<file path="src/rtl/cpu_pkg.sv">
// Shared types for the byte-serial load/store CPU: opcodes, instruction
// types, controller states and the decoded instruction word layout.
package cpu_pkg;

   typedef enum logic [2:0] {
      OP_ADD = 3'd0,
      OP_SUB = 3'd1,
      OP_AND = 3'd2,
      OP_OR  = 3'd3,
      OP_LW  = 3'd4,
      OP_SW  = 3'd5
   } op_e;

   typedef enum logic [3:0] {
      R_TYPE  = 4'h1,
      I_TYPE  = 4'h2,
      M_TYPE  = 4'h3,
      SYS_END = 4'hF
   } itype_e;

   typedef enum logic [3:0] {
      ST_IDLE,
      ST_F_LO,
      ST_F_HI,
      ST_F_RX,
      ST_EXEC,
      ST_M_LO,
      ST_M_HI,
      ST_S_LO,
      ST_S_HI,
      ST_L_RX,
      ST_HALT
   } state_e;

   typedef struct packed {
      logic [2:0] op;
      logic [2:0] rd;
      logic [2:0] rs1;
      logic [2:0] rs2;
      logic [3:0] itype;
   } instr_t;

   // I and M words carry a trailing immediate word.
   function automatic logic has_imm(input logic [3:0] t);
      return (t == I_TYPE) || (t == M_TYPE);
   endfunction

endpackage

</file>
<file path="src/rtl/cpu_core_register_file.sv">
// Eight 16-bit registers: two combinational read ports, one synchronous
// write port; r0 is hard-wired to zero.
module register_file (
   input  logic        clk,
   input  logic        rst,
   input  logic [2:0]  ra1,
   input  logic [2:0]  ra2,
   output logic [15:0] rd1,
   output logic [15:0] rd2,
   input  logic        we,
   input  logic [2:0]  wa,
   input  logic [15:0] wd
);

   logic [15:0] reg_file [8];

   // NOTE: this array is reset because software relies on every register
   // starting at zero; larger RAM-style arrays would normally be left unreset.
   always_ff @(posedge clk) begin
      if (rst) begin
         for (int i = 0; i < 8; i++) reg_file[i] <= '0;
      end else if (we && (wa != 3'd0)) begin
         reg_file[wa] <= wd;
      end
   end

   assign rd1 = (ra1 == 3'd0) ? 16'h0000 : reg_file[ra1];
   assign rd2 = (ra2 == 3'd0) ? 16'h0000 : reg_file[ra2];

endmodule

</file>
<file path="src/rtl/cpu_core.sv">
// Multi-cycle 16-bit load/store core; every fetch and data access travels
// over a byte-serial link to an external agent holding both memories.
module cpu_core
   import cpu_pkg::*;
(
   input  logic       clk,
   input  logic       rst,
   input  logic       ard_receive_ready,
   input  logic       ard_data_ready,
   input  logic [7:0] in_bus,
   output logic [7:0] out_bus,
   output logic       bus_pc,
   output logic       bus_mar,
   output logic       bus_mdr,
   output logic       halt
);

   state_e      state, state_nxt;
   logic [15:0] pc;
   logic [15:0] ir;
   logic [15:0] imm;
   instr_t      dec;
   logic [1:0]  rx_cnt;
   logic        rx_last;
   logic        mem_pending;
   logic        mem_store;
   logic [15:0] mem_addr;
   logic [15:0] store_data;
   logic [7:0]  load_lo;
   logic [2:0]  load_rd;
   logic [15:0] rs1_data, rs2_data;
   logic [15:0] alu_a, alu_b, alu_y;
   logic        rf_we;
   logic [2:0]  rf_waddr;
   logic [15:0] rf_wdata;

   assign dec = instr_t'(ir);

   register_file rf (
      .clk (clk),
      .rst (rst),
      .ra1 (dec.rs1),
      .ra2 (dec.rs2),
      .rd1 (rs1_data),
      .rd2 (rs2_data),
      .we  (rf_we),
      .wa  (rf_waddr),
      .wd  (rf_wdata)
   );

   // The byte count decides when a receive phase ends; the instruction type
   // is already known once the low instruction byte has been captured.
   always_comb begin
      rx_last = 1'b0;
      if (state == ST_F_RX)
         rx_last = ard_data_ready &&
                   ((rx_cnt == 2'd3) || ((rx_cnt == 2'd1) && !has_imm(dec.itype)));
      else if (state == ST_L_RX)
         rx_last = ard_data_ready && (rx_cnt == 2'd1);
   end

   // NOTE: sequential state uses non-blocking assignments so every register
   // samples pre-edge values regardless of statement order.
   always_ff @(posedge clk) begin
      if (rst) state <= ST_IDLE;
      else     state <= state_nxt;
   end

   // NOTE: every output of this block gets a default first, so no path can
   // leave one unassigned and infer a latch.
   always_comb begin
      state_nxt = state;
      out_bus   = 8'h00;
      bus_pc    = 1'b0;
      bus_mar   = 1'b0;
      bus_mdr   = 1'b0;
      halt      = 1'b0;
      case (state)
         ST_IDLE: if (ard_receive_ready) state_nxt = mem_pending ? ST_M_LO : ST_F_LO;
         ST_F_LO: begin
            bus_pc    = 1'b1;
            out_bus   = pc[7:0];
            state_nxt = ST_F_HI;
         end
         ST_F_HI: begin
            bus_pc    = 1'b1;
            out_bus   = pc[15:8];
            state_nxt = ST_F_RX;
         end
         ST_F_RX: if (rx_last) state_nxt = ST_EXEC;
         ST_EXEC: begin
            case (dec.itype)
               R_TYPE, I_TYPE, M_TYPE: state_nxt = ST_IDLE;
               default:                state_nxt = ST_HALT;
            endcase
         end
         ST_M_LO: begin
            bus_mar   = 1'b1;
            bus_mdr   = mem_store;
            out_bus   = mem_addr[7:0];
            state_nxt = ST_M_HI;
         end
         ST_M_HI: begin
            bus_mar   = 1'b1;
            bus_mdr   = mem_store;
            out_bus   = mem_addr[15:8];
            state_nxt = mem_store ? ST_S_LO : ST_L_RX;
         end
         ST_S_LO: begin
            bus_mar   = 1'b1;
            bus_mdr   = 1'b1;
            out_bus   = store_data[7:0];
            state_nxt = ST_S_HI;
         end
         ST_S_HI: begin
            bus_mar   = 1'b1;
            bus_mdr   = 1'b1;
            out_bus   = store_data[15:8];
            state_nxt = ST_IDLE;
         end
         ST_L_RX: if (rx_last) state_nxt = ST_IDLE;
         ST_HALT: halt = 1'b1;
         default: state_nxt = ST_IDLE;
      endcase
   end

   // For I-type the immediate is operand A, so SUB computes imm - rs1.
   always_comb begin
      alu_a = (dec.itype == I_TYPE) ? imm : rs1_data;
      alu_b = (dec.itype == I_TYPE) ? rs1_data : rs2_data;
      alu_y = 16'h0000;
      case (dec.op)
         OP_ADD:  alu_y = alu_a + alu_b;
         OP_SUB:  alu_y = alu_a - alu_b;
         OP_AND:  alu_y = alu_a & alu_b;
         OP_OR:   alu_y = alu_a | alu_b;
         default: alu_y = 16'h0000;
      endcase
   end

   always_comb begin
      rf_we    = 1'b0;
      rf_waddr = dec.rd;
      rf_wdata = alu_y;
      if ((state == ST_EXEC) && ((dec.itype == R_TYPE) || (dec.itype == I_TYPE))) begin
         rf_we = 1'b1;
      end else if ((state == ST_L_RX) && rx_last) begin
         rf_we    = 1'b1;
         rf_waddr = load_rd;
         rf_wdata = {in_bus, load_lo};
      end
   end

   always_ff @(posedge clk) begin
      if (rst) begin
         pc          <= '0;
         ir          <= '0;
         imm         <= '0;
         rx_cnt      <= '0;
         mem_pending <= 1'b0;
         mem_store   <= 1'b0;
         mem_addr    <= '0;
         store_data  <= '0;
         load_lo     <= '0;
         load_rd     <= '0;
      end else begin
         if ((state != ST_F_RX) && (state != ST_L_RX)) rx_cnt <= '0;
         else if (ard_data_ready)                      rx_cnt <= rx_cnt + 2'd1;

         case (state)
            ST_F_RX: begin
               if (ard_data_ready) begin
                  case (rx_cnt)
                     2'd0:    ir[7:0]   <= in_bus;
                     2'd1:    ir[15:8]  <= in_bus;
                     2'd2:    imm[7:0]  <= in_bus;
                     default: imm[15:8] <= in_bus;
                  endcase
               end
            end
            ST_EXEC: begin
               if (dec.itype == R_TYPE)     pc <= pc + 16'd1;
               else if (has_imm(dec.itype)) pc <= pc + 16'd2;
               // Store data is latched now so the write phase never rereads rs1.
               if ((dec.itype == M_TYPE) && ((dec.op == OP_LW) || (dec.op == OP_SW))) begin
                  mem_pending <= 1'b1;
                  mem_store   <= (dec.op == OP_SW);
                  mem_addr    <= imm;
                  store_data  <= rs1_data;
                  load_rd     <= dec.rd;
               end
            end
            ST_L_RX: begin
               if (ard_data_ready) begin
                  if (rx_cnt == 2'd0) load_lo     <= in_bus;
                  else                mem_pending <= 1'b0;
               end
            end
            ST_S_HI: mem_pending <= 1'b0;
            default: ;
         endcase
      end
   end

endmodule

</file>
<file path="config.mk">
export PLATFORM = ihp-sg13g2
export DESIGN_NAME = cpu_core
export DESIGN_NICKNAME = d
export VERILOG_FILES = /design/src/rtl/cpu_pkg.sv /design/src/rtl/cpu_core_register_file.sv /design/src/rtl/cpu_core.sv
export SDC_FILE = /design/constraint.sdc
export NUM_CORES = 1
export LEC_CHECK = 0
export CAP_MARGIN = 5
export CORE_MARGIN = 22
export CORE_UTILIZATION = 45
export CTS_BUF_LIST = sg13g2_buf_8
export DETAILED_ROUTE_END_ITERATION = 12
export DONT_BUFFER_PORTS = 1
export SYNTH_ARGS = -nofsm -noshare
export SYNTH_HDL_FRONTEND = slang
export SYNTH_HIERARCHICAL = 1
export SYNTH_SLANG_ARGS = --single-unit
</file>
<file path="constraint.sdc">
create_clock -name clk -period 3.1 [get_ports clk]
set_input_delay 0.62 -clock clk [delete_from_list [all_inputs] [get_ports clk]]
set_output_delay 0.62 -clock clk [all_outputs]
set_load 0.01 [all_outputs]
</file>
==> results of run 1 <==
worst max-delay path, delay by kind of cell (launching register included):
family                    cells  cell delay, ns
AOI/OAI and AO/OA             7            0.85
and+or+nand+nor               6            0.69
DFF                           1            0.24
muxes                         4            0.52
xor gates and xnor gates      1            0.07
buffers and inverters         7            0.79
cells by family (layout without fill, tap and decap cells):
family | after synthesis | after routing | synth area share [%]
AOI/OAI and AO/OA | 386 | 386 | 15.8
other | 2 | 211 | 0.0564
xor gates and xnor gates | 72 | 72 | 4.06
muxes | 179 | 179 | 12.6
and+or+nand+nor | 624 | 624 | 20.6
DFF | 211 | 211 | 40.2
buffers and inverters | 201 | 358 | 6.67
report_power, final:
group | internal (W) | switching, W
clock | 0.000789 | 0.000702
sequential | 0.00369 | 0.00000567
combinational | 0.000446 | 0.000556
total | 0.00492 | 0.00126
stage by stage:
stage,TNS (ns),hold WS (ns),worst slack [ns],util (%),std cells
3_5_place_dp,-5.62,0.291,-0.221,49.1,1974
6_report,-5.19,0.294,-0.205,51.3,2041
5_1_grt,-16.59,0.314,-0.403,51.3,2041
4_1_cts,-2.90,0.300,-0.119,51.1,2038
2_1_floorplan,0,0.276,0.0118,-,1884
3_3_place_gp,-4.66,0.287,-0.154,49.1,1974
final cells by class:
| class | instances | area, um2 | share of cell area (%) |
|---|---|---|---|
| sequential | 211 | 10300 | 35.4 |
| inverter | 26 | 142 | 0.484 |
| clock buffer | 33 | 778 | 2.66 |
| multi-input combinational | 1261 | 13800 | 47.1 |
| clock inverter | 3 | 20.0 | 0.0683 |
| timing repair buffer | 296 | 2650 | 9.07 |
| tie | 211 | 1530 | 5.24 |
metal layers:
| layer | vias up | GRT usage, % | routed length [um] |
|---|---|---|---|
| Metal1 | 6471 | - | - |
| Metal2 | 5791 | 21.8 | 28100 |
| Metal5 | - | 0 | 15 |
| Metal3 | 349 | 15.3 | 26200 |
| Metal4 | 2 | 0.182 | 2610 |
registers in the layout, indices dropped and copies added (netlist names), 3 cells and up:
signal,count
dec,16
store_data,16
imm,16
load_lo,8
state,4
load_rd,3
rf/reg_file,112
pc,16
mem_addr,16
cells in the final DEF (no fill, tap or decap), types with 6 or more instances in the layout:
cell,count
buf_1,219
nand2_1,211
tiehi,211
dfrbpq_1,209
mux2_1,177
o21ai_1,127
nor2b_1,125
a21oi_1,117
nand2b_1,85
a221oi_1,81
nor2_1,70
buf_8,52
buf_2,48
xnor2_1,44
a22oi_1,34
xor2_1,28
inv_1,27
nand3_1,25
and2_1,24
a21o_1,21
nor3_1,20
or2_1,15
buf_4,9
nor4_1,7
a21oi_2,6
final timing paths:
kind,to,depth (start not counted)
max reg2reg,rf/reg_file[1][13],25
min,load_lo[0],2
min reg2reg,load_lo[0],2
max,rf/reg_file[1][13],25
cell usage after synthesis, drive strengths merged (5+ instances only):
master	number	area, um2
o21ai	127	1150
and3	5	63.5
a22oi	34	369
and2	24	218
nor2	75	555
nor2b	130	1190
or2	15	136
buf	175	1570
dfrbpq	211	10300
a221oi	81	1180
xor2	28	406
mux2	179	3250
nand2b	86	780
a21o	21	267
a21oi	123	1120
inv	26	142
nand2	213	1550
nand3	25	227
nand4	5	54.4
nor4	10	131
nor3	24	232
xnor2	44	639
repair_timing:
item                       in CTS  in global routing
setup buffers                  28                 15
resized for setup              24                 28
pin swaps                      25                 33
setup endpoints to repair      56                 77
==> results.toml, run 1 <==
[run_status]
outcome = "finished, violations left"
violations = "negative setup slack"

[placement]
port_buffers = 0
hpwl_um = 43600
gp_congestion = 0.509
placed_area_um2 = 27900

[drt]
drt_iter0_markers = 893
remaining_drc_errors = 0
num_vias = 12600
wl_per_cell_um = 27.9
drt-pass1-iter-count = 5
drt-total-wl_um = 57000
routed_via_density = 6.18
ant_nets = 0

[worst_hold_path]
hold_path_class = "flop to flop"
hold_start = "load_lo[0]"

[cts]
htreeDepth = 2
clock-root-buffer = "buf_8"
cts_tree = "built"
clk_latency_ns = 0.28
cts_buffers = 32
cts_hold_buffers = 0
clock-sinks = 211
cts_buffer_depth = 3
clk_pin_slew_worst_paths_ns = 0.04

[sta]
period_needed_ns = 3.31
fmax_ghz = 0.303
fin_ws_ns = -0.205
clock_skew_ns = 0.0150
drv_fanout = 0
hold_viol = 0
rsz0062_at_grt = "yes"
worst_pin_slew_ns = 0.484
setup_viol = 35
slew_headroom_pct = 80.7
drv_slew = 0
finalCritPeriodShare_pct = 107

[global_routing]
grt_pass1_vias = 12600
grt_overflow = 0
antenna_found_initial = 0
grt_pass1_wl_um = 87000
grt_max_degree = 213
track_usage_pct = 9.16

[logic_synthesis]
synthDistinctLibCells = 37
synth.avg_cell_area_um2 = 15.4
syn_inst = 1675
synthFlopType = "dfrbpq_1"
ys_warn_count = 4
synth-seq-cells = 211
synth-seq-area-share_pct = 40.2
netlist_area_um2 = 25700

[worst_setup_path]
required_ns = 3.26
arrival_ns = 3.46
worst_setup_path_end_kind = "flop"
startpoint_type = "flop"
cp_common_cell = "mux2_1"
crit_type = "flop to flop"
crit_fanout = 7
cp_slowest_cell = "dfrbpq_2"
worstReg2RegStart = "dec[9]"
critPathLaunch = "dec[9]"
r2r_setup_slack_ns = -0.21
slowest_delay_ns = 0.24

[layout]
syn2layout_area_growth_pct = 13.5
drive_above_1_share_pct = 6.96
antenna_cells = 0
stdcell_area_um2 = 29200
nets = 2051
fill_cells = 3323

[floorplan]
taps = 0
die_w_um = 283
io_pins = 24
die_y_um = 283
initial_core_util_pct = 45.2
row_count = 63
core_um2 = 56900
dieArea_um2 = 80200

[power_and_ir_drop]
p_total_w = 0.00619
p_leak_nw = 1850
ir_drop_mv = 9.49
p_per_area_nw_per_um2 = 212

[run]
maxCapViolations = 0
Note: power is estimated with default switching activity, not from simulation.
==> run 2: changes to the inputs <==
- ABC_AREA: unset -> 1
- BUFFER_PORTS_ARGS: unset -> -buffer_cell sg13g2_buf_2
- DONT_BUFFER_PORTS: 1 -> unset
==> results.toml, run 2 <==
[sta]
drv_fanout = 0
hold_viol = 0
clock_skew_ns = 0.0201
rsz0062_at_grt = "yes"
fmax_ghz = 0.333
worst_pin_slew_ns = 0.465
setup_viol = 0
slew_headroom_pct = 81.4
period_needed_ns = 3.00
drv_slew = 0
finalCritPeriodShare_pct = 96.8
fin_ws_ns = 0.0993

[logic_synthesis]
synth-seq-area-share_pct = 41.7
synth.avg_cell_area_um2 = 12.7
ys_top_cells_by_area = "dfrbpq_1 (42%), nand2_1 (13%), o21ai_1 (8.2%), nand3_1 (6.3%), a21oi_1 (5.7%)"
ys_warn_count = 4
synthFlopType = "dfrbpq_1"
synthDistinctLibCells = 34
synth_comb_area_leader = "simple AND/OR/NAND/NOR gates"
synthSimpleGateAreaFrac_pct = 30.8
yosysMostFrequentCell = "nand2_1"
synth-compound-area-share_pct = 15.8
synth_common_cells = "nand2_1 (461), inv_1 (226), o21ai_1 (224), dfrbpq_1 (211), nor2_1 (178)"
netlist_area_um2 = 24800
muxShareOfSynthArea_pct = 0
synth_area_leader_cell = "dfrbpq_1"
yosys.area_share.xor_xnor_pct = 0.761
synth_top_area_share_pct = 41.7
synth-seq-cells = 211
syn_inst = 1954

[cts]
cts_hold_buffers = 0
clk_latency_ns = 0.28
cts_tree = "built"
cts_buffer_depth = 3
clk_pin_slew_worst_paths_ns = 0.04
htreeDepth = 2
clock-root-buffer = "buf_8"
cts_buffers = 32
clock-sinks = 211

[worst_setup_path]
rr_endpoint = "rf/reg_file[6][15]"
r2r_cells = 36
crit_type = "flop to flop"
worst_setup_path_end_kind = "flop"
arrival_ns = 3.15
r2r_setup_slack_ns = 0.1
crit_fanout = 7
required_ns = 3.25
cp_common_cell = "nand2_2"
startpoint_type = "flop"
slowest_delay_ns = 0.23
cp_slowest_cell = "dfrbpq_2"
worstReg2RegStart = "dec[7]"

[layout]
nets = 2394
drive_above_1_share_pct = 11.2
mostFrequentLayoutCell = "nand2_1"
final_util_pct = 53.4
final_cell_mix = "nand2_1 (433), o21ai_1 (224), buf_1 (224)"
fill_cells = 3293
syn2layout_area_growth_pct = 16.3
regMostFlops = "rf/reg_file"
antenna_cells = 0
largest_reg_flops = 112

[worst_hold_path]
hold_end = "rf/reg_file[7][6]"
hold_start = "rf/reg_file[7][6]"
hold_path_class = "flop to flop"
hold_depth = 2

[drt]
drt-total-wl_um = 60400
wl_per_cell_um = 25.3
routed_via_density = 5.80
wl_metal4_um = 3690
route.metal3.wl_um = 27900
drt_iter0_markers = 799
ant_nets = 0
wl_metal2_um = 28600
num_vias = 13800
drt-pass1-iter-count = 5
remaining_drc_errors = 0

[floorplan]
taps = 0
die_y_um = 279
io_pins = 24
core_um2 = 54000
die_w_um = 279
row_count = 61
dieArea_um2 = 77700
initial_core_util_pct = 45.9

[power_and_ir_drop]
p_per_area_nw_per_um2 = 242
intPower_w = 0.00520
combPwrFrac_pct = 25.1
p_leak_nw = 1670
p_seq_share_pct = 53.5
p_switching_w = 0.00177
p_sw_share_pct = 25.4
power.share.clock_pct = 21.5
ir_drop_mv = 7.92

[placement]
hpwl_um = 48600
port_buffers = 23
gp_congestion = 0.493
dpl_worst_slack_ns = -0.0547

[global_routing]
antenna_found_initial = 0
grt_max_degree = 9
track_usage_pct = 9.98
grt_pass1_vias = 13400
grt_overflow = 0
grt_pass1_wl_um = 90400

[run_status]
outcome = "finished, final reports clean"

[run]
maxCapViolations = 0
## run 2: cell types whose count changed in the layout (fill, tap and decap cells not counted), sizes merged, moves of 76 or more
cell / previous run / this run
inv: 29 / 241
nor2: 75 / 186
nand2b: 86 / 10
a221oi: 81 / 5
nor2b: 130 / 8
nand2: 213 / 503
o21ai: 127 / 224
nand3: 25 / 172
mux2: 179 / 0
## run 2: final cells by class
cell class                      instances  area (um2)  share of cell area (%)
Inverter                              239        1410                    4.89
Sequential cell                       211       10300                    35.9
Clock inverter                          2        10.9                  0.0378
Timing Repair Buffer                  310        2770                    9.60
Clock buffer                           34         802                    2.78
Multi-Input combinational cell       1377       12000                    41.5
Tie cell                              211        1530                    5.31
## run 2: metrics by stage
step / TNS, ns / hold slack [ns] / instance area, um2 / total power (W) / cells
finish: 0 / 0.292 / 28800 / 0.00698 / 2384
global route: -2.48 / 0.308 / 28800 / 0.00722 / 2384
CTS: 0 / 0.290 / 28100 / 0.00675 / 2349
detailed placement: -0.195 / 0.281 / 27300 / 0.00526 / 2313
global placement: -0.0956 / 0.277 / 27300 / 0.00525 / 2313
floorplan: 0 / 0.263 / 26300 / 0.00452 / 2163
## run 2: per-layer routing
layer,vias up,GRT usage (%),part of all wire [%]
Metal5,-,0.0488,0.29
Metal4,10,0.312,6.1
Metal3,465,17.0,46
Metal2,6232,23.2,47
Metal1,7129,-,-
## run 2: cells by family after synthesis
kind of cell    after synthesis
compound gates              419
xor+xnor                     13
buf+inv                     364
flops                       211
other cells                   2
simple gates                945
## run 2: worst max-delay path, delay by kind of cell (launching register included)
family	cells	cell delay [ns]
and+or+nand+nor	28	2.02
buffers and inverters	5	0.37
DFF	1	0.23
AOI/OAI and AO/OA	2	0.14
xor gates and xnor gates	1	0.13
## run 2: repair_timing
item / in CTS / in global routing
setup endpoints to repair: 11 / 51
gates resized for setup: 2 / 112
pin swaps: 0 / 45
setup buffers: 0 / 37
## run 2: power by group through the flow
stage | Sequential, W | Clock [W] | Combinational [W]
after detailed placement | 0.00377 | 0 | 0.00150
after global placement | 0.00377 | 0 | 0.00148
final | 0.00373 | 0.00150 | 0.00175
after CTS | 0.00373 | 0.00152 | 0.00150
after floorplan | 0.00376 | 0 | 0.000763
after global routing | 0.00373 | 0.00160 | 0.00189
## run 2: how the worst max path moves through the flow
stage,start,to,slack (ns),depth (start not counted)
finish,dec[7],rf/reg_file[6][15],0.1,36
global route,dec[7],rf/reg_file[6][15],-0.14,37
CTS,dec[7],rf/reg_file[1][15],0.006,31
detailed placement,dec[6],rf/reg_file[1][15],-0.05,33
global placement,dec[6],rf/reg_file[5][15],-0.03,33
floorplan,dec[9],rf/reg_file[1][15],0.33,31
==> run 3: changes to the inputs <==
- SETUP_SLACK_MARGIN: unset -> 0.5
==> results.toml, run 3 (same netlist as run 2, synthesis figures left out) <==
[placement]
dpl_worst_slack_ns = -0.0818
port_buffers = 23
gp_congestion = 0.519
hpwl_um = 47700

[cts]
cts_buffer_depth = 3
cts_hold_buffers = 0
clock-root-buffer = "buf_8"
clk_latency_ns = 0.29
htreeDepth = 2
cts_buffers = 32
clock-sinks = 211
cts_tree = "built"
clk_pin_slew_worst_paths_ns = 0.04

[global_routing]
grt_max_degree = 9
track_usage_pct = 10.0
grt_overflow = 0
grt_pass1_vias = 13400
grt_pass1_wl_um = 90700
antenna_found_initial = 0

[drt]
ant_nets = 0
wl_per_cell_um = 25.1
remaining_drc_errors = 0
drt-pass1-iter-count = 5
drt_iter0_markers = 1026
wl_metal2_um = 29200
num_vias = 14200
routed_via_density = 5.86
drt-total-wl_um = 60700
wl_metal4_um = 4060
route.metal3.wl_um = 27400

[sta]
fin_ws_ns = 0.0319
fmax_ghz = 0.326
slew_headroom_pct = 85.8
finalCritPeriodShare_pct = 99.0
finalSetupTns_ns = 0
worst_hold_slack_ns = 0.288
drv_slew = 0
worst_pin_slew_ns = 0.357
period_needed_ns = 3.07
rsz0062_at_grt = "yes"
drv_fanout = 0
hold_viol = 0
clock_skew_ns = 0.0173
setup_viol = 0

[floorplan]
initial_core_util_pct = 45.9
die_y_um = 279
die_w_um = 279
dieArea_um2 = 77700
core_um2 = 54000
io_pins = 24
taps = 0
row_count = 61

[worst_setup_path]
crit_fanout = 7
arrival_ns = 3.23
worstReg2RegStart = "dec[7]"
startpoint_type = "flop"
cp_common_cell = "nand3_1"
required_ns = 3.26
critPathLaunch = "dec[7]"
worst_setup_path_end_kind = "flop"
cp_slowest_cell = "dfrbpq_2"
crit_type = "flop to flop"
slowest_delay_ns = 0.20

[worst_hold_path]
hold_start = "store_data[1]"
hold_path_class = "flop to flop"

[layout]
drive_above_1_share_pct = 12.0
largest_reg_flops = 112
nets = 2429
antenna_cells = 0
regMostFlops = "rf/reg_file"
mostFrequentLayoutCell = "nand2_1"
syn2layout_area_growth_pct = 17.8
final_cell_mix = "nand2_1 (427), buf_1 (258), o21ai_1 (224)"

[power_and_ir_drop]
p_total_w = 0.00729
p_leak_nw = 1650
p_per_area_nw_per_um2 = 250
ir_drop_mv = 9.84

[run_status]
outcome = "finished, final reports clean"

[run]
maxCapViolations = 0
run 3: cell types whose count changed in the layout (fill, tap and decap cells not counted), sizes merged:
cell	previous run	this run
buf	344	378
inv	241	242
run 3: path summary, 6_finish.rpt:
kind / end / slack (ns) / cells after the start
max: rf/reg_file[6][14] / 0.03 / 33
min: store_data[1] / 0.29 / 2
max reg2reg: rf/reg_file[6][14] / 0.03 / 33
min reg2reg: store_data[1] / 0.29 / 2
run 3: layer usage:
layer	track usage, %	part of all wire [%]	vias up
Metal4	0.268	6.7	15
Metal3	16.4	45	598
Metal1	-	-	7198
Metal2	24.1	48	6374
Metal5	0	0.091	-
run 3: per-stage QoR:
stage	area, um2	instances	util, %
floorplan	26500	2163	-
global placement	27000	2283	49.9
detailed placement	27000	2283	49.9
CTS	28700	2389	53.1
global route	29200	2419	54.0
finish	29200	2419	54.0
run 3: power breakdown:
group          internal [W]  switching (W)
sequential          0.00371      0.0000161
clock              0.000788       0.000710
combinational      0.000901        0.00116
run 3: area by class of cell:
type / count / area, um2
timing repair buffer: 345 / 3080
fill: 3282 / 24800
sequential: 211 / 10300
inverter: 239 / 1470
clock buffer: 33 / 778
clock inverter: 3 / 20.0
multi-input combinational: 1377 / 12000
tie: 211 / 1530
run 3: critical path, delay by kind of cell (launching register included):
| family | cells | cell delay, ns |
|---|---|---|
| and+or+nand+nor | 25 | 1.95 |
| AOI/OAI and AO/OA | 4 | 0.45 |
| DFF | 1 | 0.20 |
| buffers and inverters | 4 | 0.32 |
run 3: repair_timing:
item                                    in CTS  in global routing
endpoints found under the setup margin      73                102
resized for setup                           84                 63
setup buffers                               70                 30
gates cloned                                 0                  0
pin swaps                                   43                 47
